`src/rtl/repeated_subtractor.sv`:
```
// Unsigned divider by repeated subtraction: one subtract per clock until the partial remainder drops below the divisor.
// Latency: done pulses Q+1 cycles after the accepted start (next cycle for divide-by-zero); start is ignored while busy.
module repeated_subtractor #(
    parameter int DIVIDEND_W = 8,
    parameter int DIVISOR_W  = 4
) (
    input  logic                  clk,
    input  logic                  reset,
    input  logic                  start,
    input  logic [DIVIDEND_W-1:0] dividend,
    input  logic [DIVISOR_W-1:0]  divisor,
    output logic [DIVIDEND_W-1:0] quotient,
    output logic [DIVISOR_W-1:0]  remainder,
    output logic                  done,
    output logic                  busy,
    output logic                  div_by_zero
);

    typedef enum logic [1:0] {
        IDLE,
        SUBTRACT,
        FINISH
    } state_t;

    state_t                  state, state_nxt;
    logic [DIVIDEND_W-1:0]   rem_reg, rem_nxt;
    logic [DIVIDEND_W-1:0]   quo_reg, quo_nxt;
    logic [DIVISOR_W-1:0]    dvs_reg, dvs_nxt;
    logic [DIVIDEND_W-1:0]   quotient_nxt;
    logic [DIVISOR_W-1:0]    remainder_nxt;
    logic                    done_nxt;
    logic                    dbz_nxt;
    logic [DIVIDEND_W-1:0]   dvs_ext;

    assign dvs_ext = DIVIDEND_W'(dvs_reg);
    assign busy    = (state != IDLE);

    always_ff @(posedge clk) begin
        if (!reset) begin
            state       <= IDLE;
            rem_reg     <= '0;
            quo_reg     <= '0;
            dvs_reg     <= '0;
            quotient    <= '0;
            remainder   <= '0;
            done        <= 1'b0;
            div_by_zero <= 1'b0;
        end else begin
            state       <= state_nxt;
            rem_reg     <= rem_nxt;
            quo_reg     <= quo_nxt;
            dvs_reg     <= dvs_nxt;
            quotient    <= quotient_nxt;
            remainder   <= remainder_nxt;
            done        <= done_nxt;
            div_by_zero <= dbz_nxt;
        end
    end

    always_comb begin
        state_nxt     = state;
        rem_nxt       = rem_reg;
        quo_nxt       = quo_reg;
        dvs_nxt       = dvs_reg;
        quotient_nxt  = quotient;
        remainder_nxt = remainder;
        done_nxt      = 1'b0;
        dbz_nxt       = div_by_zero;
        case (state)
            IDLE: begin
                if (start) begin
                    rem_nxt = dividend;
                    dvs_nxt = divisor;
                    quo_nxt = '0;
                    if (divisor == '0) begin
                        state_nxt     = FINISH;
                        quotient_nxt  = '1;
                        remainder_nxt = '0;
                        dbz_nxt       = 1'b1;
                        done_nxt      = 1'b1;
                    end else begin
                        state_nxt = SUBTRACT;
                    end
                end
            end
            SUBTRACT: begin
                if (rem_reg >= dvs_ext) begin
                    rem_nxt = rem_reg - dvs_ext;
                    quo_nxt = quo_reg + 1'b1;
                end else begin
                    // Visible results (including the error flag) only move at completion.
                    quotient_nxt  = quo_reg;
                    remainder_nxt = rem_reg[DIVISOR_W-1:0];
                    dbz_nxt       = 1'b0;
                    done_nxt      = 1'b1;
                    state_nxt     = FINISH;
                end
            end
            FINISH: begin
                state_nxt = IDLE;
            end
            default: begin
                state_nxt = IDLE;
            end
        endcase
    end

endmodule
```
`config.mk`:
```
export PLATFORM = ihp-sg13g2
export DESIGN_NAME = repeated_subtractor
export DESIGN_NICKNAME = d
export VERILOG_FILES = /design/src/rtl/repeated_subtractor.sv
export SDC_FILE = /design/constraint.sdc
export NUM_CORES = 1
export LEC_CHECK = 0
export BUFFER_PORTS_ARGS = -buffer_cell sg13g2_buf_1
export CORE_MARGIN = 24
export CORE_UTILIZATION = 45
export CTS_BUF_LIST = sg13g2_buf_8
export CTS_CLUSTER_DIAMETER = 120
export DETAILED_ROUTE_END_ITERATION = 10
export GPL_TIMING_DRIVEN = 1
export PLACE_DENSITY = 0.66
export SYNTH_ARGS = -nofsm -noshare
export SYNTH_HDL_FRONTEND = slang
export SYNTH_SLANG_ARGS = --single-unit
```
`constraint.sdc`:
```
create_clock -name clk -period 1.58 [get_ports clk]
set_clock_uncertainty 0.2 [all_clocks]
set_input_delay 0.316 -clock clk [delete_from_list [all_inputs] [get_ports clk]]
set_output_delay 0.316 -clock clk [all_outputs]
set_load 0.005 [all_outputs]
```
---- Word level (Yosys, flattened, before mapping) ----
Index checks and enable logic that the tools add are counted.
word-level totals
  bits in registers ....................... 36
  output and inout bits ................... 15
  logic and storage cells ................. 50
  bits of input ports ..................... 15
operators by class
  $lt $le $gt $ge ......................... 1
  $add $sub $neg .......................... 2
  equality and inequality tests ........... 5
  multiplexer cells ....................... 26
  reduce and logical (&&, ||, !) cells .... 8
operator list
  kind                                                             number
  8-bit two-way mux                                                7
  8-bit one-hot mux with 2 select lines                            3
  4-bit two-way mux                                                3
  8-bit by 1-bit adder with 8-bit output, second input constant    1
  8-bit by 4-bit greater-or-equal comparator with 1-bit output     1
  2-bit inequality test, second input constant                     4
  4-bit one-hot mux with 2 select lines                            1
  8-bit by 4-bit subtractor with 8-bit output                      1
  1-bit two-way mux                                                6
  2-bit two-way mux                                                3
  4-bit logical NOT                                                1
  1-bit one-hot mux with 2 select lines                            2
  2-bit one-hot mux with 2 select lines                            1
  2-bit AND reduction                                              2
  4-bit AND reduction                                              1
  2-bit nonzero test                                               2
  3-bit AND reduction                                              1
  2-bit by 1-bit == test with 1-bit output, second input constant  1
  2-bit logical NOT                                                1

---- Logic depth before layout (Yosys ltp) ----
Gate-level depths: netlist of the first run.
  depth after elaboration ................. 4
  mapped depth ............................ 9
  gate-level depth less buffers ........... 6

---- Worst setup path after synthesis of the first run ----
Ideal clock, no wire load.
  kind .................................... reg2reg
  start point ............................. reg dvs_reg[0]
  end point ............................... reg rem_reg[1]
  path buffers ............................ 1
  required time ........................... 1.263 ns
  setup slack ............................. 0.166 ns
  cell stages (with the launch flop) ...... 8
  clock period less this slack ............ 1.414 ns
  arrival ................................. 1.097 ns
  path through ............................ dfrbpq_1 -> nor2b_1 -> o21ai_1 -> a21oi_1 -> a221oi_1 -> buf_2 -> mux2_1 -> and2_1
between the ends
  cells in the longest elaborated chain, start to end .. 3
  elaborated cells on any way between the ends .. 6
RTL lines
  element                                                                                                                             line    source
  start, declared                                                                                                                     28      logic [DIVISOR_W-1:0] dvs_reg, dvs_nxt;
  start signal, assigned                                                                                                              52      dvs_reg <= dvs_nxt;
  8-bit by 4-bit subtractor with 8-bit output / 8-bit by 4-bit greater-or-equal comparator with 1-bit output (equally long branches)  88, 87
  8-bit two-way mux / 2-bit inequality test (equally long branches)                                                                   --
  8-bit one-hot mux with 2 select lines / 3-bit AND reduction (equally long branches)                                                 --
  end signal, assigned                                                                                                                50      rem_reg <= rem_nxt;
  end, declared                                                                                                                       26      logic [DIVIDEND_W-1:0] rem_reg, rem_nxt;
Parallel ways exist; a longest one is shown, timed or not. The select of a mux whose other input is x is not followed.
A chain may end at the register's enable or synchronous reset.

---- Worst setup path after layout of the first run ----
  start point ............................. reg dvs_reg[0]
  end point ............................... reg quotient[1]
between the ends
  cells in the longest elaborated chain, start to end .. 3
RTL lines
  element                                                       line  source
  8-bit by 4-bit greater-or-equal comparator with 1-bit output  87    if (rem_reg >= dvs_ext) begin
  2-bit inequality test (no line)                               --
  4-bit AND reduction (no line)                                 --
  end signal, assigned                                          53    quotient <= quotient_nxt;
  end, declared                                                 12    output logic [DIVIDEND_W-1:0] quotient,
No other way between the ends.

==> impl_metrics.toml, run 1 <==
[outcome]
status = "complete, no violations"

[global_routing]
antenna_found_initial = 0
grt_pass1_vias = 1960
grt_max_degree = 9
grt_usage_pct = 5.32
grt_pass1_wl_um = 11300
grt_overflow = 0

[die]
pin_count = 30
dieArea_um2 = 19100
die_y_um = 138
num_rows = 23
tap_cells = 0
start_util_pct = 46.8
die_w_um = 138
core_area_um2 = 7850

[finish]
design_area_um2 = 4590
final_nets = 354
drive_gt1_share_pct = 7.33
antenna_cells = 0
area_delta_synth_final_pct = 25.0
post-route-util_pct = 58.5

[drt]
dr_wl_metal3_um = 3470
first_iter_violations = 79
ant_nets = 0
drc_errors = 0
vias = 1858
wl_per_cell_um = 20.6
drt-total-wl_um = 7020
vias_per_cell = 5.45
wl_metal4_um = 149
drtPass1Iterations = 4
route.layer.metal2.wl_um = 3400

[clocking]
h-tree-depth = 3
cts.reportedPaths.clkPinSlew_ns = 0.03
cts_sinks = 36
clockBufferDepth = 2
cts_root_buffer = "buf_8"
holdBufCountCts = 0
cts_tree = "built"
insertion_delay_ns = 0.17
cts_made_buffers = 9

[power_and_ir_drop]
totalPowerFinal_uw = 2390
ir_worst_vdd_v = 0.00327
power_leakage_uw = 0.223
power_density_nw_per_um2 = 519

[critical_path]
cp_slowest_stage_delay_ns = 0.22
path_max_fanout = 4
critPathArrivalTime_ns = 1.35
timing.rr.start = "dvs_reg[0]"
startpoint_type = "flop"
end_kind = "flop"
worstPathCellList = "nor2b_1 > o21ai_1 > a21oi_1 > o21ai_1 > buf_8 > buf_1 > mux2_1 > nor2_1"
crit_required_ns = 1.43
crit_type = "reg2reg"
cpMaxStageDelayCell = "o21ai_1"
rr_worst_depth = 8
path_common_cell = "o21ai_1"
r2r_slack_ns = 0.08
critPathTopFamily = "compound AO/OA/AOI/OAI gates"
rr_endpoint = "quotient[1]"
cp.buffers_inverters = 2

[synthesis]
synth-simple-area-share_pct = 27.5
synth.area.mux_share_pct = 4.94
synth_xor_area_share_pct = 1.19
synth_compound_area_share_pct = 13.7
synth_comb_area_leader = "simple AND/OR/NAND/NOR gates"
synth_top_area_share_pct = 48.0
synthCells = 243
yosys_warnings = 1
syn_area_per_cell_um2 = 15.1
ys_ff_latch = 36
ys_seq_area_share_pct = 48.0
synth_area_leaders = "dfrbpq_1 48%, nor2_1 6.3%, nand2_1 5.7%"
yosysUniqueCellTypes = 29
netlist_area_um2 = 3670
synth_top_cell_by_area = "dfrbpq_1"

[sta]
max-slew-margin-rel_pct = 86.8
rsz0062_at_grt = "yes"
maxSlewViolCount = 0
hold_viol = 0
post-route-min-period_ns = 1.50
fin_crit_sh_pct = 95.0
max_freq_mhz = 666
finalSetupViolations = 0
worstMarginPinSlew_ns = 0.330
holdWs_ns = 0.0860
drv_fanout = 0

[hold_path]
hold_start = "remainder[1]"
hp-class = "reg2reg"
min_path_cells = 2
hold_end = "remainder[1]"

[place]
dp_hpwl_um = 5610
place_congestion = 0.494
port_buffers = 29
placed_cell_area_um2 = 4310

[job]
cap_violations = 0
## power breakdown
group | total [uW] | internal [uW] | switching (uW)
registers | 1350 | 1320 | 29.5
clock network | 680 | 425 | 255
logic | 354 | 156 | 198
## cell usage after synthesis
library cell / n
dfrbpq_1: 36
nor2_1: 32
nand2_1: 29
a21oi_1: 21
o21ai_1: 19
inv_1: 11
mux2_1: 10
nand3_1: 10
and2_1: 9
nand4_1: 8
nor2b_1: 7
nor3_1: 7
buf_1: 6
nand2b_1: 6
buf_2: 5
a22oi_1: 4
or2_1: 4
a21o_1: 3
a221oi_1: 3
xnor2_1: 3
and3_1: 2
a21oi_2: 1
and4_1: 1
buf_4: 1
nand3b_1: 1
nor4_1: 1
or3_1: 1
or4_1: 1
tiehi: 1
## cell usage in the layout, fill, tap and decap left out, types with 7 or more instances in the layout
master / count
a21oi_1: 20
and2_1: 9
buf_1: 55
buf_8: 12
dfrbpq_1: 35
inv_1: 15
mux2_1: 10
nand2_1: 28
nand3_1: 10
nand4_1: 8
nor2_1: 31
nor3_1: 7
o21ai_1: 19
tiehi: 36
## worst reg2reg max path, stage by stage (launching register included)
cell      delay (ns)
dfrbpq_1        0.17
nor2b_1         0.08
o21ai_1         0.22
a21oi_1         0.10
o21ai_1         0.17
buf_8           0.13
buf_1           0.09
mux2_1          0.17
nor2_1          0.05
## cell families after synthesis
kind of cell | after synthesis
DFF | 36
AOI/OAI and AO/OA | 51
muxes | 10
and+or+nand+nor | 119
other | 1
xor gates and xnor gates | 3
buffers and inverters | 23
## worst max path at each step
stage,slack [ns],startpoint,endpoint,cells past startpoint
6_report,0.08,dvs_reg[0],quotient[1],8
5_1_grt,-0.005,dvs_reg[1],remainder[1],8
4_1_cts,0.06,rem_reg[2],quotient[3],8
3_5_place_dp,0.07,start,quo_reg[4],7
3_3_place_gp,0.05,start,quo_reg[4],7
2_1_floorplan,0.17,dvs_reg[0],rem_reg[1],7
## metal layers
| metal | share of wire, % | vias up | global-route usage (%) |
|---|---|---|---|
| Metal1 | - | 1018 | - |
| Metal2 | 48 | 807 | 12.1 |
| Metal3 | 49 | 33 | 9.38 |
| Metal4 | 2.1 | 0 | 0.0958 |
| Metal5 | 0 | - | 0 |
## through the flow
step | setup slack (ns) | std cells | TNS, ns
after floorplan | 0.166 | 278 | 0
after global routing | -0.00487 | 341 | -0.00731
after detailed placement | 0.0740 | 325 | 0
after global placement | 0.0478 | 325 | 0
after CTS | 0.0617 | 338 | 0
final | 0.0791 | 341 | 0
## cell type report
| class | instances | area (um^2) |
|---|---|---|
| fillers | 439 | 3250 |
| flip-flops and latches | 36 | 1770 |
| multi-input cells | 183 | 1770 |
| repair buffers | 62 | 506 |
| tie cells | 36 | 261 |
| clock buffers | 9 | 212 |
| inverters | 11 | 59.9 |
| clock inverters | 4 | 21.8 |
## timing repair
item | in CTS | in global routing
endpoints found under the setup margin | 0 | 21
resized for setup | 0 | 8
setup buffers | 0 | 3
endpoints found under the hold margin | 0 | 0
No activity file was read; power rests on OpenSTA's default activity.
==> run 2: changes to the inputs <==
==> constraint.sdc (replaced) <==
create_clock -name clk -period 1.58 [get_ports clk]
set_clock_uncertainty 0.2 [all_clocks]
set_input_delay 0.237 -clock clk [delete_from_list [all_inputs] [get_ports clk]]
set_output_delay 0.237 -clock clk [all_outputs]
set_load 0.005 [all_outputs]
==> impl_metrics.toml, run 2 (synthesized netlist as in run 1, its figures left out) <==
[outcome]
status = "complete, no violations"

[finish]
drive_gt1_share_pct = 9.01
design_area_um2 = 4630
layout_commonest_cell = "buf_1"
area_delta_synth_final_pct = 26.0
post-route-util_pct = 59.0
layout_common_cells = "57 x buf_1, 36 x tiehi, 34 x dfrbpq_1"
antenna_cells = 0
final_nets = 357

[drt]
ant_nets = 0
dr_wl_metal3_um = 3370
drt-total-wl_um = 7290
route.layer.metal2.wl_um = 3740
drc_errors = 0
drtPass1Iterations = 4
vias = 1907
wl_metal4_um = 160
wl_per_cell_um = 21.2
vias_per_cell = 5.54
first_iter_violations = 116

[critical_path]
cp-startpoint = "dvs_reg[1]"
end_kind = "flop"
rr_worst_depth = 9
cp_slowest_stage_delay_ns = 0.18
r2r_slack_ns = 0.05
crit_cells = 9
worstPathCellList = "nor2b_2 > o21ai_1 > buf_2 > a21oi_2 > a221oi_1 > buf_2 > buf_1 > nand3_1 > o21ai_1"
critPathTopFamily = "compound AO/OA/AOI/OAI gates"
crit_type = "reg2reg"
crit_required_ns = 1.42
startpoint_type = "flop"
critPathArrivalTime_ns = 1.37
path_max_fanout = 7
rr_endpoint = "quo_reg[2]"
cp.buffers_inverters = 3
cpMaxStageDelayCell = "dfrbpq_2"
timing.rr.start = "dvs_reg[1]"

[global_routing]
grt_max_degree = 9
grt_pass1_vias = 1879
metal4_usage_pct = 0
grt_usage_pct = 5.38
grtUsagemetal2_pct = 13.0
grt_overflow = 0
top_usage_layer = "Metal2"
antenna_found_initial = 0
grt_pass1_wl_um = 11600
grt_use_metal3_pct = 8.96

[sta]
finalSetupViolations = 0
max_freq_mhz = 656
post-route-min-period_ns = 1.53
hold_viol = 0
max-slew-margin-rel_pct = 86.4
fin_crit_sh_pct = 96.6
rsz0062_at_grt = "yes"
maxSlewViolCount = 0
drv_fanout = 0
fin_tns_setup_ns = 0
worstMarginPinSlew_ns = 0.341

[job]
cap_violations = 0

[hold_path]
hp-class = "in2reg"
hold_start = "dividend[5]"
min_path_cells = 3
hold_end = "rem_reg[5]"

[die]
tap_cells = 0
num_rows = 23
die_w_um = 138
pin_count = 30
die_y_um = 138
dieArea_um2 = 19100
core_area_um2 = 7850
start_util_pct = 46.8

[clocking]
insertion_delay_ns = 0.17
h-tree-depth = 3
cts_tree = "built"
cts_sinks = 36
clockBufferDepth = 2
cts_made_buffers = 9
cts_root_buffer = "buf_8"
cts.reportedPaths.clkPinSlew_ns = 0.03

[power_and_ir_drop]
power_density_nw_per_um2 = 519
ir_worst_vdd_v = 0.00490
power_leakage_uw = 0.220

[place]
placed_cell_area_um2 = 4270
place_congestion = 0.492
port_buffers = 29
dp_hpwl_um = 5570
run 2: cell count changes in the layout (fill, tap and decap cells not counted), sizes merged:
| cell | previous run | this run |
|---|---|---|
| buf | 71 | 74 |
run 2: metrics by stage:
stage	cells	total power (uW)	hold WS, ns	setup slack (ns)
floorplan	278	1600	0.0765	0.166
global placement	321	1690	0.0764	0.0827
detailed placement	321	1700	0.0823	0.0392
CTS	334	2390	0.0275	0.0263
global route	344	2510	0.0352	-0.0212
finish	344	2400	0.0340	0.0545
run 2: cell type report:
class                      instances  area (um^2)
timing repair buffer              65          526
inverter                          11         59.9
fill                             451         3220
multi-input combinational        183         1780
clock buffer                       9          212
sequential                        36         1770
clock inverter                     4         21.8
tie                               36          261
run 2: what timing repair did:
action / in CTS / in global routing
setup buffers: 0 / 10
resized for setup: 0 / 14
hold buffers: 0 / 0
setup endpoints to repair: 0 / 23
run 2: layer usage:
| metal | part of all wire [%] | vias to the layer above |
|---|---|---|
| Metal1 | - | 1026 |
| Metal2 | 51 | 845 |
| Metal5 | 0.29 | - |
| Metal3 | 46 | 33 |
| Metal4 | 2.2 | 3 |
run 2: worst max path at each step:
| stage | to | slack [ns] |
|---|---|---|
| floorplan | rem_reg[1] | 0.17 |
| global placement | quo_reg[4] | 0.08 |
| detailed placement | quo_reg[3] | 0.04 |
| CTS | quo_reg[3] | 0.03 |
| global route | remainder[3] | -0.02 |
| finish | quo_reg[2] | 0.05 |
run 2: where the power goes:
group	total [uW]	internal (uW)	switching [uW]
logic	364	162	202
registers	1350	1320	30.6
clock network	684	425	259
total	2400	1910	491
run 2: worst register-to-register path, stage by stage, from the launching register on:
cell and delay [ns]:
dfrbpq_2 0.18, nor2b_2 0.08, o21ai_1 0.15, buf_2 0.13
a21oi_2 0.08, a221oi_1 0.16, buf_2 0.16, buf_1 0.08
nand3_1 0.08, o21ai_1 0.09
